File: src/rtl/raycast_slice_sequencer_if.sv
// Handshake and buffer-write bundle between the slice sequencer, the shared
// raycaster/distance core and the column distance buffer.
// master: the sequencer side (issues rays, writes the column buffer).
// slave : the environment side (frame control, raycaster responses).
interface raycast_slice_sequencer_if;
  // Frame control
  logic        frame_start;
  logic [8:0]  player_angle;
  logic        busy;
  logic        frame_done;

  // Ray request channel
  logic        ray_valid;
  logic        ray_ready;
  logic [7:0]  ray_col;
  logic [8:0]  ray_angle_int;
  logic [9:0]  ray_angle_frac;

  // Distance return channel
  logic        dist_valid;
  logic [20:0] dist_in;

  // Column buffer write port
  logic        col_we;
  logic [7:0]  col_addr;
  logic [20:0] col_dist;

  modport master (
    input  frame_start,
    input  player_angle,
    input  ray_ready,
    input  dist_valid,
    input  dist_in,
    output busy,
    output frame_done,
    output ray_valid,
    output ray_col,
    output ray_angle_int,
    output ray_angle_frac,
    output col_we,
    output col_addr,
    output col_dist
  );

  modport slave (
    output frame_start,
    output player_angle,
    output ray_ready,
    output dist_valid,
    output dist_in,
    input  busy,
    input  frame_done,
    input  ray_valid,
    input  ray_col,
    input  ray_angle_int,
    input  ray_angle_frac,
    input  col_we,
    input  col_addr,
    input  col_dist
  );
endinterface

File: src/rtl/raycast_slice_sequencer.sv
// Per-frame raycasting controller: walks every screen column, issues one ray
// per column with its fixed-point angle (whole degrees + millidegrees), waits
// for the distance and writes it into the column buffer.
module raycast_slice_sequencer #(
  parameter int unsigned NUM_SLICES   = 160,
  parameter int unsigned HALF_FOV_DEG = 30,
  parameter int unsigned STEP_MILLI   = 375
) (
  input logic                        i_clock,
  input logic                        i_resetn,
  raycast_slice_sequencer_if.master  io_bus
);

  localparam logic [2:0] S_IDLE  = 3'd0;
  localparam logic [2:0] S_ISSUE = 3'd1;
  localparam logic [2:0] S_WAIT  = 3'd2;
  localparam logic [2:0] S_WRITE = 3'd3;
  localparam logic [2:0] S_DONE  = 3'd4;

  localparam logic [7:0]  LAST_COL   = 8'(NUM_SLICES - 1);
  localparam logic [9:0]  HALF_FOV   = 10'(HALF_FOV_DEG);
  localparam logic [10:0] STEP       = 11'(STEP_MILLI);
  localparam logic [10:0] MILLI_WRAP = 11'd1000;
  localparam logic [8:0]  LAST_DEG   = 9'd359;

  // State and ray payload
  logic [2:0]  r_state;
  logic [7:0]  r_col;
  logic [8:0]  r_int;
  logic [9:0]  r_frac;

  // Registered outputs
  logic        r_ray_valid;
  logic        r_col_we;
  logic        r_frame_done;
  logic        r_busy;
  logic [7:0]  r_col_addr;
  logic [20:0] r_col_dist;

  // Next-state values
  logic [2:0]  w_state_d;
  logic [7:0]  w_col_d;
  logic [8:0]  w_int_d;
  logic [9:0]  w_frac_d;
  logic        w_capture;

  // Start-angle and angle-advance datapath
  logic [9:0]  w_pa;
  logic [8:0]  w_start;
  logic [10:0] w_sum;
  logic        w_carry;
  logic [9:0]  w_frac_adv;
  logic [8:0]  w_int_adv;

  // Out-of-range headings are treated as 0 before subtracting the half FOV
  assign w_pa = (io_bus.player_angle >= 9'd360) ? 10'd0 : {1'b0, io_bus.player_angle};

  // Leftmost ray angle, wrapped into 0..359
  assign w_start = (w_pa >= HALF_FOV) ? 9'(w_pa - HALF_FOV)
                                      : 9'(w_pa + 10'd360 - HALF_FOV);

  // Incremental step: add the millidegree increment and carry into degrees
  assign w_sum      = {1'b0, r_frac} + STEP;
  assign w_carry    = (w_sum >= MILLI_WRAP);
  assign w_frac_adv = w_carry ? 10'(w_sum - MILLI_WRAP) : w_sum[9:0];
  assign w_int_adv  = !w_carry          ? r_int :
                      (r_int == LAST_DEG) ? 9'd0  : r_int + 9'd1;

  // Next-state and payload update for the slice sequence
  always_comb begin
    w_state_d = r_state;
    w_col_d   = r_col;
    w_int_d   = r_int;
    w_frac_d  = r_frac;
    w_capture = 1'b0;
    case (r_state)
      S_IDLE: begin
        if (io_bus.frame_start) begin
          w_state_d = S_ISSUE;
          w_col_d   = 8'd0;
          w_int_d   = w_start;
          w_frac_d  = 10'd0;
        end
      end
      S_ISSUE: begin
        // ray_valid is high throughout ISSUE, so ready alone completes the handshake
        if (io_bus.ray_ready) begin
          w_state_d = S_WAIT;
        end
      end
      S_WAIT: begin
        if (io_bus.dist_valid) begin
          w_state_d = S_WRITE;
          w_capture = 1'b1;
        end
      end
      S_WRITE: begin
        if (r_col == LAST_COL) begin
          w_state_d = S_DONE;
        end else begin
          w_state_d = S_ISSUE;
          w_col_d   = r_col + 8'd1;
          w_int_d   = w_int_adv;
          w_frac_d  = w_frac_adv;
        end
      end
      S_DONE: begin
        w_state_d = S_IDLE;
      end
      default: begin
        w_state_d = S_IDLE;
      end
    endcase
  end

  // State and ray payload registers
  always_ff @(posedge i_clock or negedge i_resetn) begin
    if (!i_resetn) begin
      r_state <= S_IDLE;
      r_col   <= 8'd0;
      r_int   <= 9'd0;
      r_frac  <= 10'd0;
    end else begin
      r_state <= w_state_d;
      r_col   <= w_col_d;
      r_int   <= w_int_d;
      r_frac  <= w_frac_d;
    end
  end

  // Status strobes registered from the next state so they align with it
  always_ff @(posedge i_clock or negedge i_resetn) begin
    if (!i_resetn) begin
      r_ray_valid  <= 1'b0;
      r_col_we     <= 1'b0;
      r_frame_done <= 1'b0;
      r_busy       <= 1'b0;
    end else begin
      r_ray_valid  <= (w_state_d == S_ISSUE);
      r_col_we     <= (w_state_d == S_WRITE);
      r_frame_done <= (w_state_d == S_DONE);
      r_busy       <= (w_state_d != S_IDLE);
    end
  end

  // Column buffer address/data, loaded as the distance is accepted
  always_ff @(posedge i_clock or negedge i_resetn) begin
    if (!i_resetn) begin
      r_col_addr <= 8'd0;
      r_col_dist <= 21'd0;
    end else if (w_capture) begin
      r_col_addr <= r_col;
      r_col_dist <= io_bus.dist_in;
    end
  end

  assign io_bus.ray_valid      = r_ray_valid;
  assign io_bus.ray_col        = r_col;
  assign io_bus.ray_angle_int  = r_int;
  assign io_bus.ray_angle_frac = r_frac;
  assign io_bus.col_we         = r_col_we;
  assign io_bus.col_addr       = r_col_addr;
  assign io_bus.col_dist       = r_col_dist;
  assign io_bus.busy           = r_busy;
  assign io_bus.frame_done     = r_frame_done;

endmodule

File: src/flat_wrapper.sv
// flat-port wrapper written by rule: the top's interface ports become plain ports
module raycast_slice_sequencer_flat 
#(
  parameter int unsigned NUM_SLICES   = 160,
  parameter int unsigned HALF_FOV_DEG = 30,
  parameter int unsigned STEP_MILLI   = 375
)
  (i_clock, i_resetn, io_bus_frame_start, io_bus_player_angle, io_bus_ray_ready, io_bus_dist_valid, io_bus_dist_in, io_bus_busy, io_bus_frame_done, io_bus_ray_valid, io_bus_ray_col, io_bus_ray_angle_int, io_bus_ray_angle_frac, io_bus_col_we, io_bus_col_addr, io_bus_col_dist);
  raycast_slice_sequencer_if io_bus_i ();
  input logic i_clock;
  input logic i_resetn;
  input wire logic [$bits(io_bus_i.frame_start)-1:0] io_bus_frame_start;
  input wire logic [$bits(io_bus_i.player_angle)-1:0] io_bus_player_angle;
  input wire logic [$bits(io_bus_i.ray_ready)-1:0] io_bus_ray_ready;
  input wire logic [$bits(io_bus_i.dist_valid)-1:0] io_bus_dist_valid;
  input wire logic [$bits(io_bus_i.dist_in)-1:0] io_bus_dist_in;
  output wire logic [$bits(io_bus_i.busy)-1:0] io_bus_busy;
  output wire logic [$bits(io_bus_i.frame_done)-1:0] io_bus_frame_done;
  output wire logic [$bits(io_bus_i.ray_valid)-1:0] io_bus_ray_valid;
  output wire logic [$bits(io_bus_i.ray_col)-1:0] io_bus_ray_col;
  output wire logic [$bits(io_bus_i.ray_angle_int)-1:0] io_bus_ray_angle_int;
  output wire logic [$bits(io_bus_i.ray_angle_frac)-1:0] io_bus_ray_angle_frac;
  output wire logic [$bits(io_bus_i.col_we)-1:0] io_bus_col_we;
  output wire logic [$bits(io_bus_i.col_addr)-1:0] io_bus_col_addr;
  output wire logic [$bits(io_bus_i.col_dist)-1:0] io_bus_col_dist;
  assign io_bus_i.frame_start = io_bus_frame_start;
  assign io_bus_i.player_angle = io_bus_player_angle;
  assign io_bus_i.ray_ready = io_bus_ray_ready;
  assign io_bus_i.dist_valid = io_bus_dist_valid;
  assign io_bus_i.dist_in = io_bus_dist_in;
  assign io_bus_busy = io_bus_i.busy;
  assign io_bus_frame_done = io_bus_i.frame_done;
  assign io_bus_ray_valid = io_bus_i.ray_valid;
  assign io_bus_ray_col = io_bus_i.ray_col;
  assign io_bus_ray_angle_int = io_bus_i.ray_angle_int;
  assign io_bus_ray_angle_frac = io_bus_i.ray_angle_frac;
  assign io_bus_col_we = io_bus_i.col_we;
  assign io_bus_col_addr = io_bus_i.col_addr;
  assign io_bus_col_dist = io_bus_i.col_dist;
  raycast_slice_sequencer #(.NUM_SLICES(NUM_SLICES), .HALF_FOV_DEG(HALF_FOV_DEG), .STEP_MILLI(STEP_MILLI)) u_core (.i_clock(i_clock), .i_resetn(i_resetn), .io_bus(io_bus_i));
endmodule
File: config.mk
export PLATFORM = ihp-sg13g2
export DESIGN_NAME = raycast_slice_sequencer_flat
export DESIGN_NICKNAME = d
export VERILOG_FILES = /design/src/rtl/raycast_slice_sequencer_if.sv /design/src/rtl/raycast_slice_sequencer.sv /design/src/flat_wrapper.sv
export SDC_FILE = /design/constraint.sdc
export NUM_CORES = 1
export LEC_CHECK = 0
export BUFFER_PORTS_ARGS = -buffer_cell sg13g2_buf_1
export CAP_MARGIN = 20
export CORE_UTILIZATION = 43
export CTS_BUF_LIST = sg13g2_buf_4
export CTS_CLUSTER_DIAMETER = 100
export DETAILED_ROUTE_END_ITERATION = 12
export PLACE_DENSITY_LB_ADDON = 0.08
export SLEW_MARGIN = 0
export SYNTH_ARGS = -nofsm -noshare
export SYNTH_HDL_FRONTEND = slang
export SYNTH_SLANG_ARGS = --single-unit
File: constraint.sdc
create_clock -name i_clock -period 2.55 [get_ports i_clock]
set_input_delay 0.51 -clock i_clock [delete_from_list [all_inputs] [get_ports i_clock]]
set_output_delay 0.51 -clock i_clock [all_outputs]
set_load 0.01 [all_outputs]
Word-level counts from Yosys, hierarchy flattened
Index checks and enable logic that the tools add are counted.
- add/sub/neg operators: 7
- order comparisons: 3
- eq/ne operators: 11
- multiplexer cells: 21
- reductions and logical operators: 5
- operator list (operator ; count):
    9-bit 2-to-1 mux ; 6
    10-bit 2-to-1 mux ; 3
    10-bit one-hot mux with 2 select lines ; 1
    9-bit one-hot mux with 2 select lines ; 1
    9-bit by 5-bit subtractor with 9-bit output (second input constant) ; 2
    8-bit 2-to-1 mux ; 2
    8-bit one-hot mux with 2 select lines ; 1
    3-bit 2-to-1 mux ; 4
    3-bit one-hot mux with 4 select lines ; 1
    10-bit by 9-bit adder with 11-bit output (second input constant) ; 1
    11-bit by 10-bit greater-or-equal comparator with 1-bit output (second input constant) ; 1
    10-bit by 5-bit greater-or-equal comparator with 1-bit output (second input constant) ; 1
    10-bit subtractor (second input constant) ; 1
    9-bit by 1-bit adder with 9-bit output (second input constant) ; 1
    9-bit adder (second input constant) ; 1
    3-bit by 2-bit == test with 1-bit output (second input constant) ; 3
    9-bit == test (second input constant) ; 1
    9-bit greater-or-equal comparator (second input constant) ; 1
    8-bit by 1-bit adder with 8-bit output (second input constant) ; 1
    8-bit == test (second input constant) ; 1
    3-bit by 1-bit == test with 1-bit output (second input constant) ; 2
    2-bit inequality test (second input constant) ; 2
    4-bit AND reduction ; 1
    3-bit == test (second input constant) ; 1
    other kinds (6) ; 7
- register bits: 63
- output and inout port bits: 60

Longest topological paths before layout
Gate-level depths: netlist of the first run.
- depth in word-level cells: 7
- gate-level depth with buffers: 8
- mapped depth without buffers: 6

Worst setup path after synthesis of the first run
Ideal clock, no wire load.
- path type: input-to-reg
- start point: input io_bus_player_angle[6]
- end point: register u_core.r_int[4], in the netlist u_core.io_bus.ray_angle_int[4]
- arrival: 1.144 ns
- path slack: 1.289 ns
- cell stages on the path: 6
- path buffers: 0
- cell sequence: or3_1 -> or3_1 -> a21o_1 -> o21ai_1 -> nand2_1 -> and3_1
- word-level cells in the longest chain between the ends: 7
- elaborated cells between the ends (all ways): 9
- classes of those cells: add/sub (3); order compare (2); mux (4)
- ends and longest elaborated chain (what ; line ; RTL):
    start: declaration ; flat_wrapper.sv:13 ; input wire logic [$bits(io_bus_i.player_angle)-1:0] io_bus_player_angle;
    9-bit greater-or-equal comparator ; raycast_slice_sequencer.sv:56 ; assign w_pa = (io_bus.player_angle >= 9'd360) ? 10'd0 : {1'b0, io_bus.player_angle};
    9-bit 2-to-1 mux * ; raycast_slice_sequencer.sv:56 ;
    9-bit adder ; raycast_slice_sequencer.sv:60 ; : 9'(w_pa + 10'd360 - HALF_FOV);
    9-bit by 5-bit subtractor with 9-bit output ; raycast_slice_sequencer.sv:60 ;
    9-bit 2-to-1 mux * ; raycast_slice_sequencer.sv:59 ; assign w_start = (w_pa >= HALF_FOV) ? 9'(w_pa - HALF_FOV)
    9-bit 2-to-1 mux * ; raycast_slice_sequencer.sv:78 ; if (io_bus.frame_start) begin
    9-bit one-hot mux with 2 select lines * ; raycast_slice_sequencer.sv:76 ; case (r_state)
    end signal: assignment ; raycast_slice_sequencer.sv:126 ; r_int <= w_int_d;
    end: declaration ; raycast_slice_sequencer.sv:29 ; logic [8:0] r_int;
Mark *: on every way between the ends. The rest lies on a longest branch, timed or not. The select of a mux whose other input is x is not followed.
A chain may end at the register's enable or synchronous reset.

Worst setup path in the final report of the first run
- start point: register u_core.r_col[0], in the netlist u_core.io_bus.ray_col[0]
- end point: register u_core.r_int[8], in the netlist u_core.io_bus.ray_angle_int[8]
- word-level cells in the longest chain between the ends: 3
- ends and longest elaborated chain (what ; line ; RTL):
    start: declaration ; raycast_slice_sequencer.sv:28 ; logic [7:0] r_col;
    start signal: assignment ; raycast_slice_sequencer.sv:125 ; r_col <= w_col_d;
    8-bit == test ; raycast_slice_sequencer.sv:98 ; if (r_col == LAST_COL) begin
    2-bit inequality test (no source line) ; - ;
    4-bit AND reduction (no source line) ; - ;
No other way between the ends.

==> run_results.csv, run 1 <==
group,metric,value,unit
floorplan,num_rows,30,
pwr,peakVddDrop,8.08,mV
pwr,power_frac_clock,13.0,%
sta,drv_fanout,1,
yosys,yosysTopAreaCellShare,52.6,%
job,maxCapViolations,0,
pwr,pwr-share-seq,57.3,%
drt,wl_per_cell,25.8,um
global_route,first_global_vias,2753,
clock_tree,cts_resized,0,
setup_path,slowest_stage,"dfrbpq_1",
sta,holdWs,0.309,ns
drt,dr_total_vias,2606,
global_route,grt_remaining_overflow,0,
sta,slew_violations,0,
clock_tree,cts_setup_buffers,0,
setup_path,crit_top_cell,"a21oi_2",
floorplan,die_y,151,um
yosys,seq_area_frac_synth,52.6,%
yosys,synth_seq_cells,62,
drt,vias_per_cell,5.92,
floorplan,core,13100,um^2
clock_tree,clk-insertion-delay-late,0.27,ns
clock_tree,htree_levels,4,
clock_tree,cts_tree,"done",
global_route,antenna_found_initial,0,
drt,routed_wl,11300,um
pwr,internal-power,2.55,mW
yosys,synthTopCellsByArea,"dfrbpq_1 (53%), mux2_1 (10%), o21ai_1 (4.4%), nand2_1 (4.0%), a21oi_1 (3.1%)",
sta,worst_pin_slew,0.387,ns
floorplan,taps,0,
drt,drt_first_pass_iters,4,
sta,relSlewSlack,84.6,%
yosys,synth_ff_type,"dfrbpq_1",
setup_path,crit_type,"flop to flop",
sta,finalCritPeriodShare,59.8,%
floorplan,start_util,44.2,%
drt,antenna_left,0,
clock_tree,cts.sinks,62,
floorplan,die_w,151,um
global_route,grt_first_pass_wirelength,17900,um
cells_and_area,fillers,763,
yosys,ys_types,34,
setup_path,max_stage_delay,0.27,ns
global_route,grt_max_degree,17,
outcome,failed_checks,"max-fanout violations",
place,dpl_worst_slack,0.789,ns
yosys,syn_nets,352,
min_path,hold_class,"flop to flop",
place,numPortBuffers,94,
sta,setup_tns,0,ns
floorplan,die_area,22800,um^2
sta,fmax,656,MHz
yosys,synth_warnings,1,
pwr,p_leak,422,nW
sta,fin_crit,1.52,ns
outcome,status,"complete, but fails checks",
setup_path,start_kind,"flop",
setup_path,critPathArrivalTime,1.67,ns
pwr,p_per_area,522,nW/um^2
pwr,switching_share,27.6,%
sta,rsz0062_at_grt,"false",
setup_path,r2r_cells,7,
setup_path,crit_chain,"nand4_1 > or4_1 > a21oi_2 > buf_1 > or2_1 > a21oi_2 > o21ai_1",
pwr,combPwrFrac,29.7,%
clock_tree,cts_buffers,17,
drt,drtIter0Drc,114,
setup_path,path_depth,7,
cells_and_area,final_nets,475,
clock_tree,clk_path_buf_depth,2,
clock_tree,clock-root-buffer,"buf_4",
place,place.gp.congestion,0.509,
yosys,synthCells,317,
setup_path,cp_top_family,"simple AND/OR/NAND/NOR gates",
yosys,syn_avg_cell_area,18.2,um^2
min_path,min_path_cells,2,
clock_tree,cts.clk_slew.worst_paths,0.04,ns
cells_and_area,drive_gt1_share,6.36,%
clock_tree,hold_buffers,0,
sta,clock_skew,0.00760,ns
sta,hold_violations,0,
yosys,synth_area,5780,um^2
setup_path,crit_path_max_fanout,8,
pwr,p_sw,971,uW
yosys,yosysTopAreaCell,"dfrbpq_1",
cells_and_area,area_growth,16.8,%
sta,setup-violations-final,0,
setup_path,cp.required,2.69,ns
setup_path,worst-path-buf-inv,1,
setup_path,end_kind,"flop",
place,hpwl,8990,um
floorplan,num_io_pins,95,
global_route,grt_usage,7.01,%
sta,final.setup.worst_slack,1.03,ns
drt,drcViolationCount,0,
cells_and_area,antenna_cells,0,
## layout make-up
cell class / instances / area (um^2) / area share [%]
clock inverter: 2 / 10.9 / 0.161
sequential: 62 / 3040 / 45.0
inverter: 11 / 59.9 / 0.887
timing repair buffer: 117 / 855 / 12.7
clock buffer: 17 / 247 / 3.66
multi-input combinational: 231 / 2540 / 37.6
## placed cells by master, fill, tap and decap left out, drive strengths merged
| cell type | n |
|---|---|
| nor2b | 6 |
| o21ai | 28 |
| a21o | 4 |
| xnor2 | 7 |
| or3 | 5 |
| xor2 | 8 |
| nand3b | 6 |
| nand3 | 11 |
| nand2 | 33 |
| and2 | 5 |
| buf | 134 |
| a22oi | 8 |
| nand4 | 5 |
| inv | 13 |
| or2 | 4 |
| a21oi | 22 |
| nor4 | 4 |
| nand2b | 3 |
| and3 | 5 |
| or4 | 1 |
| nor3 | 6 |
| nor2 | 25 |
| a221oi | 1 |
| mux2 | 33 |
| dfrbpq | 62 |
| and4 | 1 |
## stage by stage
step                      cells  instance area [um^2]  util, %  power [mW]
after CTS                   440                  6750     51.7        3.56
final                       440                  6750     51.7        3.52
after floorplan             317                  5780        -        2.73
after global routing        440                  6750     51.7        3.75
after detailed placement    421                  6490     49.7        3.10
after global placement      421                  6490     49.7        3.08
## flip-flops by register name, summed over array words and instances, names as in the netlist
signal,count
u_core.io_bus.ray_col,8
u_core.io_bus.busy,1
u_core.io_bus.col_we,1
u_core.io_bus.col_dist,21
u_core.io_bus.col_addr,8
u_core.io_bus.ray_valid,1
u_core.io_bus.ray_angle_frac,10
u_core.io_bus.ray_angle_int,9
u_core.r_state,2
u_core.io_bus.frame_done,1
## worst reg2reg max path: stages, from the launching register on
cell and delay, ns:
dfrbpq_1 0.27, nand4_1 0.19, or4_1 0.26, a21oi_2 0.16, buf_1 0.19, or2_1 0.20
a21oi_2 0.05, o21ai_1 0.08
## power by group through the flow
stage / Combinational, mW / Sequential [mW] / Clock [mW]
after global placement: 1.05 / 2.03 / 0
after floorplan: 0.650 / 2.08 / 0
after detailed placement: 1.06 / 2.04 / 0
after CTS: 1.06 / 2.02 / 0.471
final: 1.04 / 2.02 / 0.458
after global routing: 1.17 / 2.06 / 0.518
## worst paths after layout
check | from | end | slack (ns)
worst min-delay path | u_core.io_bus.ray_angle_int[2] | u_core.io_bus.ray_angle_int[2] | 0.31
worst max register to register | u_core.io_bus.ray_col[0] | u_core.io_bus.ray_angle_int[8] | 1.03
min in group asynchronous | i_resetn | u_core.io_bus.ray_angle_int[3] | 0.51
worst min register to register | u_core.io_bus.ray_angle_int[2] | u_core.io_bus.ray_angle_int[2] | 0.31
worst max-delay path | u_core.io_bus.ray_col[0] | u_core.io_bus.ray_angle_int[8] | 1.03
max in group asynchronous | i_resetn | u_core.io_bus.col_addr[2] | 1.38
## Yosys cell counts, types with 2 or more instances
library cell,number
or2_1,4
nand3_1,11
or3_1,5
nand2b_1,3
nor2_2,2
nor2b_1,5
buf_8,2
and3_1,5
buf_2,3
mux2_1,33
a22oi_1,8
a21oi_1,20
nor4_2,2
xnor2_1,7
dfrbpq_1,62
and2_1,5
nand4_1,5
nor2_1,23
nor4_1,2
a21o_1,4
inv_1,11
nor3_1,6
a21oi_2,2
nand2_1,32
nand3b_1,6
buf_1,7
o21ai_1,28
xor2_1,8
## routing by layer
layer	vias up	GRT usage, %	wire (um)
Metal3	12	11.9	5540
Metal1	1403	-	-
Metal2	1191	16.7	5740
Metal5	-	0	0
Metal4	0	0	60
## kinds of logic after synthesis
| kind of cell | count (synthesis) | synth area share, % |
|---|---|---|
| compound gates | 63 | 10.7 |
| simple gates | 120 | 19.1 |
| flops | 62 | 52.6 |
| mux | 33 | 10.4 |
| buf+inv | 24 | 3.46 |
| xor+xnor | 15 | 3.77 |
(Power assumes the default switching activity.)
==> run 2: changes to the inputs <==
==> constraint.sdc (replaced) <==
create_clock -name i_clock -period 1.27 [get_ports i_clock]
set_input_delay 0.254 -clock i_clock [delete_from_list [all_inputs] [get_ports i_clock]]
set_output_delay 0.254 -clock i_clock [all_outputs]
set_load 0.01 [all_outputs]
==> run 2 against run 1 <==
  * Worst setup slack got worse by 0.95 ns
  * Total power rose by 110%
  * First-iteration DRC count grew 26%
  * Largest cell class unchanged
  * Critical path type unchanged
  * The flow still finishes with violations (max-fanout violations)
  * Largest power group unchanged
==> run_results.csv, run 2 (synthesized netlist as in run 1, its figures left out) <==
group,metric,value,unit
outcome,failed_checks,"max-fanout violations",
clock_tree,cts_buffers,17,
drt,drt-metal2-wl,6100,um
floorplan,start_util,44.2,%
cells_and_area,largest_reg_flops,21,
sta,slew_violations,0,
cells_and_area,fillers,765,
place,dpl_worst_slack,-0.00467,ns
setup_path,end_kind,"flop",
pwr,p_sw,2.03,mW
pwr,p_leak,401,nW
drt,wl_per_cell,24.6,um
setup_path,crit_type,"flop to flop",
drt,dr_total_vias,2766,
floorplan,die_area,22800,um^2
cells_and_area,regArea,3040,um^2
setup_path,r2r_slack,0.08,ns
sta,clock_skew,0.00470,ns
pwr,switching_share,27.9,%
place,numPortBuffers,94,
cells_and_area,mostFrequentLayoutCell,"buf_1",
sta,drv_fanout,1,
floorplan,num_io_pins,95,
cells_and_area,antenna_cells,0,
floorplan,die_w,151,um
setup_path,start_kind,"flop",
sta,setup_tns,0,ns
pwr,p_per_area,1020,nW/um^2
clock_tree,htree_levels,4,
global_route,grt_remaining_overflow,0,
cells_and_area,drive_gt1_share,8.98,%
drt,routed_wl,11800,um
cells_and_area,final_nets,514,
floorplan,taps,0,
global_route,grt_usage,7.34,%
sta,fin_crit,1.19,ns
cells_and_area,stdcell_count,479,
clock_tree,cts.sinks,62,
place,placedCellCount,457,
floorplan,num_rows,30,
pwr,internal-power,5.26,mW
global_route,grt_max_degree,17,
outcome,status,"complete, but fails checks",
floorplan,die_y,151,um
drt,drcViolationCount,0,
drt,drt_first_pass_iters,4,
sta,final.setup.worst_slack,0.0793,ns
clock_tree,clk-insertion-delay-late,0.28,ns
setup_path,crit_path_max_fanout,5,
floorplan,core,13100,um^2
pwr,peakVddDrop,9.43,mV
clock_tree,clock-root-buffer,"buf_4",
clock_tree,clk_path_buf_depth,2,
job,maxCapViolations,0,
setup_path,cp.required,1.43,ns
place,hpwl,9310,um
pwr,combPwrFrac,33.0,%
sta,relSlewSlack,90.0,%
sta,fmax,840,MHz
setup_path,critPathArrivalTime,1.35,ns
drt,top_layer_used,"Metal4",
sta,setup-violations-final,0,
cells_and_area,multi_input_area,2560,um^2
cells_and_area,mostFrequentLayoutCells,"buf_1 (143), dfrbpq_1 (62), mux2_1 (33)",
global_route,grt_first_pass_wirelength,19000,um
clock_tree,cts.clk_slew.worst_paths,0.04,ns
cells_and_area,area_growth,23.3,%
place,place.gp.congestion,0.517,
clock_tree,cts_tree,"done",
pwr,pwr-share-seq,54.1,%
drt,vias_per_cell,5.77,
drt,antenna_left,0,
sta,holdWs,0.161,ns
drt,drtIter0Drc,144,
sta,hold_violations,0,
global_route,first_global_vias,2982,
drt,wl_metal4,121,um
clock_tree,hold_buffers,0,
min_path,hold_class,"primary input to flop",
sta,finalCritPeriodShare,93.8,%
pwr,power_frac_clock,12.9,%
drt,wl_metal3,5560,um
global_route,antenna_found_initial,0,
sta,worst_pin_slew,0.251,ns
[run 2: final timing paths]
path	from	to	depth (start not counted)
worst min-delay path	io_bus_dist_in[9]	u_core.io_bus.col_dist[9]	2
max in group asynchronous	i_resetn	u_core.io_bus.col_dist[0]	3
worst min register to register	u_core.io_bus.ray_col[7]	u_core.io_bus.frame_done	2
min in group asynchronous	i_resetn	u_core.io_bus.ray_angle_int[8]	1
worst max-delay path	u_core.io_bus.ray_col[0]	u_core.io_bus.ray_angle_int[5]	7
worst max register to register	u_core.io_bus.ray_col[0]	u_core.io_bus.ray_angle_int[5]	7
[run 2: worst max-delay path, cell delays in order, from the launching register on]
cell and delay, ns:
dfrbpq_1 0.20, nand4_1 0.15, or4_1 0.23, buf_1 0.11
and2_1 0.10, buf_1 0.14, nand3_1 0.06, nand3_1 0.08
[run 2: layer usage]
metal / GRT usage (%) / vias to the layer above
Metal5: 0 / -
Metal4: 0.102 / 0
Metal2: 18.3 / 1253
Metal3: 11.7 / 31
Metal1: - / 1482
[run 2: power by group through the flow]
| stage | combinational, mW | clock [mW] | sequential [mW] |
|---|---|---|---|
| floorplan | 1.30 | 0 | 4.17 |
| detailed placement | 2.39 | 0 | 3.98 |
| global route | 2.71 | 1.05 | 4.02 |
| global placement | 2.39 | 0 | 3.97 |
| CTS | 2.42 | 0.962 | 3.95 |
| finish | 2.40 | 0.942 | 3.95 |
[run 2: metrics by stage]
step / instance area (um^2) / power [mW] / util [%]
after global placement: 6810 / 6.36 / 52.2
after CTS: 7080 / 7.33 / 54.2
final: 7120 / 7.29 / 54.5
after floorplan: 5780 / 5.48 / -
after global routing: 7120 / 7.79 / 54.5
after detailed placement: 6810 / 6.37 / 52.2
[run 2: layout make-up]
| class | count | share of cell area (%) |
|---|---|---|
| clock buffers | 17 | 3.47 |
| clock inverters | 2 | 0.153 |
| inverters | 11 | 0.841 |
| multi-input cells | 231 | 36.0 |
| flip-flops and latches | 62 | 42.7 |
| repair buffers | 156 | 16.9 |
[run 2: timing repair]
action                                  CTS  global route
endpoints found under the setup margin    5            22
setup buffers                             1             2
cloned                                    0             0
resized for setup                         2             4
pin swaps                                 1             3
==> run 3: changes to the inputs <==
==> constraint.sdc (replaced) <==
create_clock -name i_clock -period 1.5 [get_ports i_clock]
set_input_delay 0.3 -clock i_clock [delete_from_list [all_inputs] [get_ports i_clock]]
set_output_delay 0.3 -clock i_clock [all_outputs]
set_load 0.01 [all_outputs]
==> run 3 against run 2 <==
  * The run still ends with max-fanout violations unresolved
  * Die area unchanged
  * Count of clock-buffer cells in the layout did not move
  * Clock power fell by 15%
==> run_results.csv, run 3 (synthesized netlist as in run 1, its figures left out) <==
group,metric,value,unit
outcome,status,"complete, but fails checks",
outcome,failed_checks,"max-fanout violations",
min_path,hold_class,"primary input to flop",
pwr,p_per_area,886,nW/um^2
pwr,internal-power,4.36,mW
floorplan,num_io_pins,95,
drt,wl_metal3,5640,um
setup_path,end_kind,"flop",
setup_path,max_stage_delay,0.25,ns
sta,clock_skew,0.00688,ns
global_route,grt_remaining_overflow,0,
global_route,grt_usage,7.38,%
drt,routed_wl,12000,um
place,dpl_worst_slack,0.174,ns
clock_tree,cts_resized,0,
cells_and_area,area_growth,18.6,%
drt,wl_per_cell,26.5,um
sta,fmax,750,MHz
place,hpwl,9410,um
pwr,p_sw,1.71,mW
setup_path,cp.required,1.65,ns
sta,rsz0062_at_grt,"false",
global_route,antenna_found_initial,0,
cells_and_area,antenna_cells,0,
drt,wl_metal4,285,um
cells_and_area,stdcell_count,454,
sta,drv_fanout,1,
sta,setup_tns,0,ns
setup_path,crit_type,"flop to flop",
floorplan,start_util,44.2,%
cells_and_area,fin_util,52.4,%
floorplan,die_area,22800,um^2
global_route,first_global_vias,2807,
drt,antenna_left,0,
cells_and_area,mostFrequentLayoutCell,"buf_1",
sta,worst_pin_slew,0.295,ns
setup_path,start_kind,"flop",
sta,final.setup.worst_slack,0.167,ns
setup_path,worst-path-buf-inv,0,
global_route,grt_first_pass_wirelength,18700,um
pwr,pwr-share-seq,56.1,%
clock_tree,hold_buffers,0,
clock_tree,cts_buffers,17,
floorplan,num_rows,30,
floorplan,die_y,151,um
cells_and_area,drive_gt1_share,6.39,%
job,maxCapViolations,0,
cells_and_area,final_nets,489,
drt,drtIter0Drc,233,
floorplan,taps,0,
clock_tree,clk-insertion-delay-late,0.28,ns
setup_path,slowest_stage,"or4_1",
setup_path,critPathArrivalTime,1.48,ns
setup_path,crit_chain,"nand4_1 > or4_1 > a21oi_2 > or2_1 > o21ai_1 > o21ai_1",
place,numPortBuffers,94,
setup_path,r2r-start,"u_core.io_bus.ray_col[1]",
pwr,switching_share,28.2,%
setup_path,cp-startpoint,"u_core.io_bus.ray_col[1]",
drt,dr_total_vias,2735,
pwr,combPwrFrac,30.6,%
sta,holdWs,0.205,ns
pwr,p_leak,414,nW
min_path,hp-start,"io_bus_dist_in[9]",
setup_path,crit_top_cell,"o21ai_1",
cells_and_area,mostFrequentLayoutCells,"buf_1 (127), dfrbpq_1 (62), mux2_1 (33)",
setup_path,cp_top_family,"simple AND/OR/NAND/NOR gates",
cells_and_area,design_area,6850,um^2
place,place.gp.congestion,0.520,
setup_path,crit_path_max_fanout,8,
sta,slew_violations,0,
sta,setup-violations-final,0,
pwr,peakVddDrop,7.72,mV
clock_tree,cts_setup_buffers,0,
pwr,power_frac_clock,13.2,%
clock_tree,cts_tree,"done",
sta,hold_violations,0,
floorplan,core,13100,um^2
sta,fin_crit,1.33,ns
sta,relSlewSlack,88.2,%
clock_tree,htree_levels,4,
drt,drt_first_pass_iters,4,
pwr,finalPower,6.07,mW
sta,finalCritPeriodShare,88.9,%
clock_tree,clock-root-buffer,"buf_4",
global_route,grt_max_degree,17,
floorplan,die_w,151,um
place,placedCellCount,435,
drt,drt-metal2-wl,6090,um
cells_and_area,largest_reg_flops,21,
drt,drcViolationCount,0,
clock_tree,clk_path_buf_depth,2,
clock_tree,cts.sinks,62,
clock_tree,cts.clk_slew.worst_paths,0.04,ns
place,place_area,6590,um^2
drt,vias_per_cell,6.02,
==> run 3: final timing paths <==
kind / to / cells past startpoint / slack [ns]
worst max-delay path: u_core.io_bus.ray_angle_int[6] / 6 / 0.17
worst min-delay path: u_core.io_bus.col_dist[9] / 2 / 0.20
worst max register to register: u_core.io_bus.ray_angle_int[6] / 6 / 0.17
worst min register to register: u_core.io_bus.col_addr[5] / 1 / 0.32
max in group asynchronous: u_core.io_bus.col_dist[7] / 3 / 0.73
min in group asynchronous: u_core.io_bus.ray_angle_int[0] / 1 / 0.34
==> run 3: power by group through the flow <==
| stage | clock network, mW | registers, mW | logic [mW] |
|---|---|---|---|
| 2_1_floorplan | 0 | 3.53 | 1.10 |
| 3_3_place_gp | 0 | 3.42 | 1.88 |
| 3_5_place_dp | 0 | 3.44 | 1.88 |
| 4_1_cts | 0.827 | 3.41 | 1.90 |
| 5_1_grt | 0.900 | 3.47 | 2.09 |
| 6_report | 0.803 | 3.41 | 1.86 |
==> run 3: final cells by class <==
class / instances / area [um^2]
Sequential cell: 62 / 3040
Inverter: 11 / 59.9
Clock inverter: 2 / 10.9
Multi-Input combinational cell: 231 / 2540
Clock buffer: 17 / 247
Fill cell: 766 / 6210
Timing Repair Buffer: 131 / 958
==> run 3: layer usage <==
layer | vias up | global-route usage [%] | part of all wire, %
Metal1 | 1440 | - | -
Metal2 | 1246 | 18.1 | 51
Metal5 | - | 0 | 0
Metal3 | 49 | 12.1 | 47
Metal4 | 0 | 0 | 2.4
